$ cat src/rtl/sipo_deser.sv
// rtl/sipo_deser.sv - serial-in/parallel-out deserializer with one-cycle load strobe
// Optional trailing even-parity check when SIPO_PARITY_CHK_EN is defined (adds perr).
module sipo_deser #(
  parameter int WIDTH     = 4,
  parameter bit MSB_FIRST = 1'b1
) (
  input  logic             clk,
  input  logic             rst,
  input  logic             start,
  input  logic             sin_valid,
  input  logic             sin,
  output logic [WIDTH-1:0] out,
  output logic             load,
  output logic             busy
`ifdef SIPO_PARITY_CHK_EN
  ,
  output logic             perr
`endif
);

  localparam int CW = (WIDTH > 2) ? $clog2(WIDTH) : 1;

`ifdef SIPO_PARITY_CHK_EN
  typedef enum logic [1:0] {S_IDLE, S_SHIFT, S_DONE, S_PARITY} state_t;
`else
  typedef enum logic [1:0] {S_IDLE, S_SHIFT, S_DONE} state_t;
`endif

  state_t           state_q, state_d;
  logic [WIDTH-1:0] sr_q, sr_d;
  logic [CW-1:0]    cnt_q, cnt_d;
  logic [WIDTH-1:0] out_q, out_d;
  logic [WIDTH-1:0] sr_shift;
  logic             last_bit;
`ifdef SIPO_PARITY_CHK_EN
  logic             perr_q, perr_d;
`endif

  // Shift direction decides which end of the word the first serial bit ends up in.
  generate
    if (MSB_FIRST) begin : g_msb_first
      assign sr_shift = {sr_q[WIDTH-2:0], sin};
    end else begin : g_lsb_first
      assign sr_shift = {sin, sr_q[WIDTH-1:1]};
    end
  endgenerate

  assign last_bit = (cnt_q == CW'(WIDTH - 1));

  always_ff @(posedge clk) begin
    if (rst) begin
      state_q <= S_IDLE;
      sr_q    <= '0;
      cnt_q   <= '0;
      out_q   <= '0;
`ifdef SIPO_PARITY_CHK_EN
      perr_q  <= 1'b0;
`endif
    end else begin
      state_q <= state_d;
      sr_q    <= sr_d;
      cnt_q   <= cnt_d;
      out_q   <= out_d;
`ifdef SIPO_PARITY_CHK_EN
      perr_q  <= perr_d;
`endif
    end
  end

  always_comb begin
    state_d = state_q;
    sr_d    = sr_q;
    cnt_d   = cnt_q;
    out_d   = out_q;
`ifdef SIPO_PARITY_CHK_EN
    perr_d  = 1'b0;
`endif
    case (state_q)
      S_IDLE: begin
        if (start) begin
          state_d = S_SHIFT;
          sr_d    = '0;
          cnt_d   = '0;
        end
      end
      S_SHIFT: begin
        if (sin_valid) begin
          sr_d = sr_shift;
          if (last_bit) begin
            // Counter parks at WIDTH-1; it is cleared again on the next SHIFT entry.
`ifdef SIPO_PARITY_CHK_EN
            state_d = S_PARITY;
`else
            out_d   = sr_shift;
            state_d = S_DONE;
`endif
          end else begin
            cnt_d = cnt_q + CW'(1);
          end
        end
      end
`ifdef SIPO_PARITY_CHK_EN
      S_PARITY: begin
        if (sin_valid) begin
          if (((^sr_q) ^ sin) == 1'b0) begin
            out_d   = sr_q;
            state_d = S_DONE;
          end else begin
            perr_d  = 1'b1;
            state_d = S_IDLE;
          end
        end
      end
`endif
      S_DONE: begin
        if (start) begin
          state_d = S_SHIFT;
          sr_d    = '0;
          cnt_d   = '0;
        end else begin
          state_d = S_IDLE;
        end
      end
      default: begin
        state_d = S_IDLE;
      end
    endcase
  end

  assign out  = out_q;
  assign load = (state_q == S_DONE);
`ifdef SIPO_PARITY_CHK_EN
  assign busy = (state_q == S_SHIFT) || (state_q == S_PARITY);
  assign perr = perr_q;
`else
  assign busy = (state_q == S_SHIFT);
`endif

endmodule

$ cat config.mk
export PLATFORM = ihp-sg13g2
export DESIGN_NAME = sipo_deser
export DESIGN_NICKNAME = d
export VERILOG_FILES = /design/src/rtl/sipo_deser.sv
export SDC_FILE = /design/constraint.sdc
export NUM_CORES = 1
export LEC_CHECK = 0
export BUFFER_PORTS_ARGS = -buffer_cell sg13g2_buf_2
export CAP_MARGIN = 5
export CORE_AREA = 18 18 81 84
export CTS_CLUSTER_DIAMETER = 40
export DETAILED_ROUTE_END_ITERATION = 12
export DIE_AREA = 0 0 99 102
export GPL_TIMING_DRIVEN = 0
export HOLD_SLACK_MARGIN = 0.06
export PLACE_DENSITY = 0.51
export SETUP_SLACK_MARGIN = 0.15
export SLEW_MARGIN = 5
export SYNTH_ARGS = -nofsm -noshare
export SYNTH_HDL_FRONTEND = slang
export SYNTH_SLANG_ARGS = --single-unit
$ cat constraint.sdc
create_clock -name clk -period 2.6 [get_ports clk]
set_clock_uncertainty 0.05 [all_clocks]
set_input_delay 0.26 -clock clk [delete_from_list [all_inputs] [get_ports clk]]
set_output_delay 0.26 -clock clk [all_outputs]
set_load 0.1 [all_outputs]
==> results.yml, run 1 <==
placement:
  place_congestion: 0.476
  port-buffer-count: 10
  pre_cts_ws_ns: 1.51
  place_hpwl_mm: 1.18
sta:
  finalHoldViolations: 0
  period_minus_slack_ns: 1.15
  setup_ws_ns: 1.45
  fin_tns_setup_ns: 0
  worst_slew_pin_slew_ns: 0.235
  grt_setup_unrepaired: "no"
  finalSetupViolCount: 0
  min_period_over_period_pct: 44.3
  relSlewSlack_pct: 90.6
  fanout_violations: 0
  slew_viol_final: 0
  holdWs_ns: 0.199
  max_freq_mhz: 867
floorplanning:
  die_h_um: 102
  start_util_pct: 23.6
  nWellTaps: 0
  rows: 17
  io_pins: 11
  dieArea_mm2: 0.0101
  die_w_um: 99
  fp.coreArea_mm2: 0.00401
hold_path:
  hp-class: "in2reg"
setup_path:
  required_ns: 2.29
  crit_path_max_fanout: 6
  slowest_delay_ns: 0.25
  arrival_ns: 0.84
  end_kind: "output port"
  start_kind: "flip-flop"
  crit_chain: "nor2b_2 > buf_2"
  worstSetupPathType: "reg2out"
  slowest_stage: "buf_2"
pwr:
  ir_worst_vdd_mv: 1.65
  p_per_area_mw_per_mm2: 272
  power_w: 0.000313
  p_leak_nw: 180
synthesis:
  synth.avg_cell_area_um2: 18.6
  synth-seq-cells: 11
  synth_cells: 51
  synthesis.yosys.warnings: 1
  yosysUniqueCellTypes: 16
  seq_area_frac_synth_pct: 56.9
  syn_area_um2: 947
grt:
  grt_max_degree: 9
  grt_pass1_vias: 416
  grt-ovfl-total: 0
  grt_pass1_wl_mm: 2.46
  grt.total_usage_pct: 2.33
  antenna_found_initial: 0
clock_network:
  root_buffer: "buf_2"
  cts_hold_buffers: 0
  cts_tree: "built"
  clkSinkCount: 11
  post-cts-setup-buffers: 0
  h-tree-depth: 1
  insertion_delay_ns: 0.17
  clk_pin_slew_ns: 0.07
  numCtsBuffers: 3
  cts_resized: 0
  cts.path.max_buffers: 2
route:
  viasPerCell: 5.08
  drt_iter0_drc: 48
  wl_per_cell_um: 19.7
  drc: 0
  drt-pass1-iter-count: 4
  ant_nets: 0
  via_count: 386
  wirelength_mm: 1.50
layout:
  nets: 82
  antennaDiodeCount: 0
  syn2layout_area_growth_pct: 21.5
  drive_gt1_share_pct: 19.7
outcome:
  outcome: "complete, no violations"
job:
  cap_violations: 0
-- flip-flops by register name (all words and copies together) (netlist names) --
| register | cells |
|---|---|
| out | 4 |
| sr_q | 3 |
| cnt_q | 2 |
| state_q | 2 |
-- power by group --
group	internal [W]	switching, W
clock network	0.0000243	0.0000361
logic	0.00000609	0.0000149
registers	0.000230	0.00000135
total	0.000261	0.0000523
-- synth_stat cells, drive strengths merged --
cell    count  share of area, %
nand2b      1              0.96
nand3b      1               1.3
a221oi      2               3.1
buf         1              0.77
tiehi       1              0.77
nor4        1               1.1
a21oi       5               4.8
dfrbpq     11                57
or2         1              0.96
nor3        1               1.7
nor2b      10                10
inv         3               1.7
mux2        4               7.7
nand2       2               1.5
nand3       7               6.7
-- worst max-delay path, delay by kind of cell (launching register included) --
family,cells,cell delay (ns)
and+or+nand+nor,1,0.19
buffers and inverters,1,0.25
DFF,1,0.23
-- metal layers --
layer   global-route usage, %  vias up  routed length, µm  part of all wire (%)
Metal1                      -      223                  -                     -
Metal2                   4.65      161                660                    44
Metal3                   4.61        2                832                    56
Metal4                      0        0                  6                  0.40
Metal5                      0        -                  0                     0
-- stage by stage --
step | instances | util (%) | instance area [µm²]
floorplan | 61 | - | 1020
global placement | 71 | 27.7 | 1110
detailed placement | 72 | 27.9 | 1120
CTS | 76 | 28.7 | 1150
global route | 76 | 28.7 | 1150
finish | 76 | 28.7 | 1150
-- cell usage in the layout (no fill, tap or decap), drive strengths merged --
| cell type | instances |
|---|---|
| dfrbpq | 11 |
| nand2 | 2 |
| nand3b | 1 |
| a221oi | 2 |
| nor3 | 1 |
| tiehi | 11 |
| mux2 | 4 |
| nor2b | 10 |
| nand2b | 1 |
| inv | 4 |
| a21oi | 5 |
| buf | 15 |
| or2 | 1 |
| nand3 | 7 |
| nor4 | 1 |
-- worst paths after layout --
kind              slack (ns)  endpoint  cells past startpoint       start
hold / removal          0.20  cnt_q[1]                      2       start
setup reg to reg        1.65  cnt_q[1]                      3  state_q[1]
setup / recovery        1.45      busy                      2  state_q[0]
hold reg to reg         0.26   sr_q[1]                      2     sr_q[0]
-- final cells by class --
cell class	instances	area, µm²
timing repair buffer	11	98.0
clock inverter	1	5.44
multi-input combinational	35	377
clock buffer	3	27.2
tie	11	79.8
sequential	11	539
fill	285	2860
buffer	1	7.26
inverter	3	16.3
-- cells by family (layout without fill, tap and decap cells) --
logic type             count (synthesis)  in the layout  share of synthesized area [%]
AOI/OAI and AO/OA                      7              7                           7.85
buffers and inverters                  4             19                           2.49
DFF                                   11             11                           56.9
muxes                                  4              4                           7.66
other                                  1             11                          0.766
and+or+nand+nor                       24             24                           24.3
Power figures use the tool's default switching activity.
==> run 2: changes to the inputs <==
Settings changed: PLACE_DENSITY 0.51 to 0.53.
Clock period 2.6 ns to 0.9 ns, I/O delays scaled along.
==> run 2 against run 1 <==
The flow now finishes with violations (setup timing). Die area unchanged. Setup slack got worse by 1.5 ns. Hold slack worse by 0.12 ns. Register-to-register slack lost 1.7 ns. Combinational power increased to 4.0 times the previous value. Sequential cell count unchanged. First-iteration DRC count decreased by 58%. Final cell count is 16% higher. Routed wire length rose by 21%. Clock power grew to 3.0 times the previous value. Critical path depth rose by 3. Largest cell class unchanged.
==> results.yml, run 2 (same netlist as run 1, synthesis figures left out) <==
grt:
  grt_pass1_wl_mm: 2.89
  grt-ovfl-total: 0
  antenna_found_initial: 0
  grt.total_usage_pct: 2.74
  grt_max_degree: 9
  grt_pass1_vias: 488
floorplanning:
  die_w_um: 99
  rows: 17
  die_h_um: 102
  io_pins: 11
  start_util_pct: 23.6
  nWellTaps: 0
  fp.coreArea_mm2: 0.00401
  dieArea_mm2: 0.0101
setup_path:
  ff2ff_path_depth: 5
  crit_end: "out[2]"
  crit_chain: "nand3_1 > buf_1 > nor3_2 > buf_8 > mux2_1"
  start_kind: "flip-flop"
  worstSetupPathType: "reg2reg"
  end_kind: "flip-flop"
  crit_path_max_fanout: 4
  required_ns: 0.91
  r2r_end: "out[2]"
  slowest_stage: "dfrbpq_2"
  slowest_delay_ns: 0.21
  rrSetupSlack_ns: -0.01
  cp.depth: 5
  cp_top_family: "flip-flops"
  arrival_ns: 0.92
  reg2reg_from: "cnt_q[1]"
  crit_path_start: "cnt_q[1]"
  crit_buf_inv: 2
layout:
  nFillCells: 268
  nets: 94
  layout_common_cells: "11 x tiehi, 9 x nor2b_1, 9 x buf_2, 8 x buf_1"
  layout_commonest_cell: "tiehi"
  finish.utilization_pct: 34.3
  layout.cells.non_filler: 88
  largest_reg_flops: 4
  design_area_mm2: 0.00138
  ff_latch_area_um2: 552
  antennaDiodeCount: 0
  syn2layout_area_growth_pct: 45.2
  drive_gt1_share_pct: 33.0
  multi_input_area_um2: 397
sta:
  grt_setup_unrepaired: "yes"
  slew_viol_final: 0
  setup_ws_ns: -0.0116
  period_minus_slack_ns: 0.912
  worst_slew_pin_slew_ns: 0.189
  max_freq_mhz: 1100
  finalHoldViolations: 0
  finalSetupViolCount: 3
  relSlewSlack_pct: 92.4
  min_period_over_period_pct: 101
  fanout_violations: 0
route:
  drt_iter0_drc: 20
  wirelength_mm: 1.82
  drc: 0
  drt-pass1-iter-count: 3
  viasPerCell: 5.09
  wl_per_cell_um: 20.7
  ant_nets: 0
  via_count: 448
clock_network:
  root_buffer: "buf_2"
  clkSinkCount: 11
  numCtsBuffers: 3
  clk_pin_slew_ns: 0.07
  insertion_delay_ns: 0.17
  h-tree-depth: 1
  cts_tree: "built"
  cts.path.max_buffers: 2
pwr:
  ir_worst_vdd_mv: 2.85
  clockPowerShare_pct: 19.1
  sw_frac_of_total_pct: 17.4
  switchingPower_w: 0.000163
  p_leak_nw: 171
  power_frac_seq_pct: 71.9
  combPwrFrac_pct: 9.0
  p_int_w: 0.000772
  p_per_area_mw_per_mm2: 680
placement:
  dpl-instance-area_mm2: 0.00113
  dp.cells: 72
  place_congestion: 0.436
  port-buffer-count: 10
  place_hpwl_mm: 1.18
job:
  cap_violations: 0
hold_path:
  hp-class: "in2reg"
outcome:
  violations: "setup timing"
  outcome: "complete, but fails checks"
run 2: cell types whose count changed in the layout (fill, tap and decap cells not counted), moves of 4 or more:
cell,delta
dfrbpq_2,+7
dfrbpq_1,-7
buf_8,+4
buf_2,-4
buf_4,+4
buf_1,+6
run 2: power groups by stage:
| stage | registers, W | clock network, W | logic [W] |
|---|---|---|---|
| finish | 0.000672 | 0.000179 | 0.0000843 |
| global route | 0.000669 | 0.000213 | 0.0000926 |
| CTS | 0.000670 | 0.000191 | 0.0000757 |
| detailed placement | 0.000684 | 0 | 0.0000593 |
| global placement | 0.000684 | 0 | 0.0000584 |
| floorplan | 0.000683 | 0 | 0.0000405 |
run 2: worst reg2reg max path: cells and delay by family (launching register included):
kind | cells | stage delay, ns
and+or+nand+nor | 2 | 0.18
DFF | 1 | 0.21
buffers and inverters | 2 | 0.20
muxes | 1 | 0.15
run 2: what timing repair did:
action,4_1_cts,5_1_grt
gates resized for setup,6,8
hold buffers,2,0
endpoints found under the hold margin,2,0
pin swaps,3,7
setup buffers,5,5
setup endpoints to repair,11,17
run 2: layout make-up:
cell class / count / share of cell area, %
Sequential cell: 11 / 40.1
Multi-Input combinational cell: 35 / 28.9
Inverter: 3 / 1.19
Clock inverter: 1 / 0.396
Buffer: 1 / 0.528
Tie cell: 11 / 5.80
Timing Repair Buffer: 23 / 21.1
Clock buffer: 3 / 1.98
run 2: metrics by stage:
stage	hold WS (ns)	TNS [ns]	setup slack, ns	power [W]
2_1_floorplan	0.131	-0.672	-0.165	0.000724
3_3_place_gp	0.213	-0.103	-0.0319	0.000742
3_5_place_dp	0.214	-0.0809	-0.0360	0.000744
4_1_cts	0.0674	-0.0311	-0.0138	0.000937
5_1_grt	0.0794	-0.347	-0.0546	0.000975
6_report	0.0766	-0.0232	-0.0116	0.000935
run 2: worst min-delay path by stage:
stage               slack [ns]  cells after the start  startpoint        to
floorplan                 0.13                      1       start  cnt_q[1]
global placement          0.21                      2       start  cnt_q[1]
detailed placement        0.21                      2       start  cnt_q[1]
CTS                       0.07                      3   sin_valid   sr_q[0]
global route              0.08                      3   sin_valid   sr_q[0]
finish                    0.08                      3   sin_valid   sr_q[0]
run 2: layer usage:
metal | global-route usage [%] | wire [µm] | vias up
Metal1 | - | - | 248
Metal4 | 0 | 3 | 0
Metal5 | 0 | 0 | -
Metal2 | 7.52 | 1080 | 198
Metal3 | 3.83 | 739 | 2
==> run 3: changes to the inputs <==
Settings changed: ABC_AREA from default to 1, PLACE_DENSITY 0.53 to 0.56.
==> run 3 against run 2 <==
The flow now finishes without violations. Die area stayed put. Critical path type unchanged. Via count is 16% higher. Sequential power hardly changed. Sequential cell count stayed put. Area after synthesis is 12% higher. Final area is 8.8% higher. Combinational power is 42% higher. Register-to-register slack better by 0.04 ns. First-iteration DRC count is 45% lower.
==> results.yml, run 3 <==
pwr:
  switchingPower_w: 0.000179
  power_w: 0.000974
  combPwrFrac_pct: 12.3
  power_frac_seq_pct: 69.3
  ir_worst_vdd_mv: 3.78
  p_int_w: 0.000795
  clockPowerShare_pct: 18.4
  sw_frac_of_total_pct: 18.4
  p_leak_nw: 160
  p_per_area_mw_per_mm2: 650
sta:
  relSlewSlack_pct: 91.5
  finalSetupViolCount: 0
  period_minus_slack_ns: 0.869
  slew_viol_final: 0
  fin_tns_setup_ns: 0
  min_period_over_period_pct: 96.5
  worst_slew_pin_slew_ns: 0.214
  grt_setup_unrepaired: "yes"
  finalHoldViolations: 0
  holdWs_ns: 0.0747
  fanout_violations: 0
  setup_ws_ns: 0.0315
  max_freq_mhz: 1150
layout:
  finish.utilization_pct: 37.3
  ff_latch_area_um2: 550
  layout_commonest_cell: "nand2_1"
  largest_reg_flops: 4
  multi_input_area_um2: 470
  syn2layout_area_growth_pct: 41.3
  layout_common_cells: "12 x nand2_1, 11 x buf_2, 11 x tiehi, 9 x nand3_1, 9 x inv_1"
  nFillCells: 285
  drive_gt1_share_pct: 36.7
  nets: 115
  antennaDiodeCount: 0
setup_path:
  slowest_stage: "dfrbpq_2"
  slowest_delay_ns: 0.23
  reg2reg_from: "state_q[1]"
  crit_chain: "inv_8 > nand2_2 > nor2b_2 > nand2_2 > nand2b_1 > nor2b_2"
  rrSetupSlack_ns: 0.03
  worstSetupPathType: "reg2reg"
  start_kind: "flip-flop"
  r2r_end: "out[2]"
  required_ns: 0.90
  ff2ff_path_depth: 6
  end_kind: "flip-flop"
  arrival_ns: 0.87
  crit_path_max_fanout: 5
clock_network:
  cts.path.max_buffers: 2
  numCtsBuffers: 3
  h-tree-depth: 1
  cts_tree: "built"
  root_buffer: "buf_2"
  insertion_delay_ns: 0.17
  clkSinkCount: 11
  clk_pin_slew_ns: 0.07
synthesis:
  synth_cells: 73
  syn_area_mm2: 0.00106
  synth_commonest_cells: "16 x nand2_1, 11 x dfrbpq_1, 10 x inv_1, 9 x nand3_1"
  synthesis.yosys.warnings: 1
  synth-seq-cells: 11
  netlist_top_cells_area: "dfrbpq_1 51%, nand2_1 11%, nand3_1 7.7%"
  synth_top_area_cell: "dfrbpq_1"
  yosysUniqueCellTypes: 14
  synth.most_common_cell: "nand2_1"
  synth_top_cell_area_share_pct: 50.9
  synth.avg_cell_area_um2: 14.5
  seq_area_frac_synth_pct: 50.9
  ys.flop_type: "dfrbpq_1"
hold_path:
  hp-class: "in2reg"
  whs_path_depth: 3
  min_to: "state_q[0]"
  min_from: "rst"
floorplanning:
  rows: 17
  die_h_um: 102
  nWellTaps: 0
  io_pins: 11
  dieArea_mm2: 0.0101
  die_w_um: 99
  start_util_pct: 26.4
  fp.coreArea_mm2: 0.00401
grt:
  grt.total_usage_pct: 2.77
  antenna_found_initial: 0
  grt-ovfl-total: 0
  grt_pass1_wl_mm: 3.05
  grt_pass1_vias: 535
  grt_max_degree: 7
outcome:
  outcome: "complete, no violations"
job:
  cap_violations: 0
route:
  wl_per_cell_um: 17.1
  viasPerCell: 4.77
  drc: 0
  wirelength_mm: 1.87
  via_count: 520
  wl_metal2_mm: 1.08
  metal3WireLength_um: 765
  wl_metal4_um: 21
  ant_nets: 0
  drt-pass1-iter-count: 4
  drt_iter0_drc: 11
placement:
  pre_cts_ws_ns: -0.0218
  port-buffer-count: 10
  place_congestion: 0.462
  place_hpwl_mm: 1.32
run 3: cell types whose count changed after synthesis, sizes merged, moves of 2 or more:
| cell | change |
|---|---|
| inv | +8 |
| nand2b | +3 |
| a221oi | -2 |
| nor2 | +3 |
| nand2 | +16 |
| nand3 | +2 |
| mux2 | -4 |
run 3: repair_timing:
action,4_1_cts,5_1_grt
resized for setup,9,7
hold buffers,2,0
endpoints found under the hold margin,4,0
setup buffers,8,2
setup endpoints to repair,13,15
pin swaps,4,3
run 3: through the flow:
step / cells / instance area (µm²)
floorplan: 83 / 1150
global placement: 93 / 1240
detailed placement: 93 / 1240
CTS: 107 / 1440
global route: 109 / 1500
finish: 109 / 1500
run 3: cell families (layout without fill, tap and decap cells):
logic type / Yosys count / in the layout / share of synthesized area [%]
AO/OA/AOI/OAI: 6 / 6 / 5.14
buffers and inverters: 11 / 37 / 6.85
flip-flops: 11 / 11 / 50.9
other: 1 / 11 / 0.685
AND/OR/NAND/NOR: 44 / 44 / 36.5
run 3: metal layers:
layer   vias up  global-route usage, %  share of wire (%)
Metal3        6                   4.31                 41
Metal1      296                      -                  -
Metal5        -                      0                  0
Metal4        0                      0                1.1
Metal2      218                   7.05                 58
run 3: cell type report:
| class | instances | area share [%] |
|---|---|---|
| Sequential cell | 11 | 36.7 |
| Clock buffer | 3 | 1.82 |
| Inverter | 11 | 5.33 |
| Tie cell | 11 | 5.33 |
| Clock inverter | 1 | 0.364 |
| Multi-Input combinational cell | 50 | 31.4 |
| Timing Repair Buffer | 22 | 19.0 |
run 3: worst max path at each step:
stage,startpoint,endpoint,cells past startpoint
3_5_place_dp,state_q[1],out[2],6
2_1_floorplan,state_q[1],out[0],6
4_1_cts,state_q[1],out[3],7
5_1_grt,state_q[1],out[2],7
6_report,state_q[1],out[2],6
3_3_place_gp,state_q[1],out[3],6
run 3: worst max-delay path, delay by kind of cell, from the launching register on:
family | cells | cell delay, ns
flip-flops | 1 | 0.23
AND/OR/NAND/NOR | 5 | 0.44
buffers and inverters | 1 | 0.03
run 3: power groups by stage:
stage	Sequential, W	Combinational, W	Clock (W)
CTS	0.000674	0.000110	0.000185
floorplan	0.000688	0.0000556	0
global placement	0.000689	0.0000749	0
detailed placement	0.000689	0.0000760	0
finish	0.000675	0.000120	0.000179
global route	0.000674	0.000132	0.000201
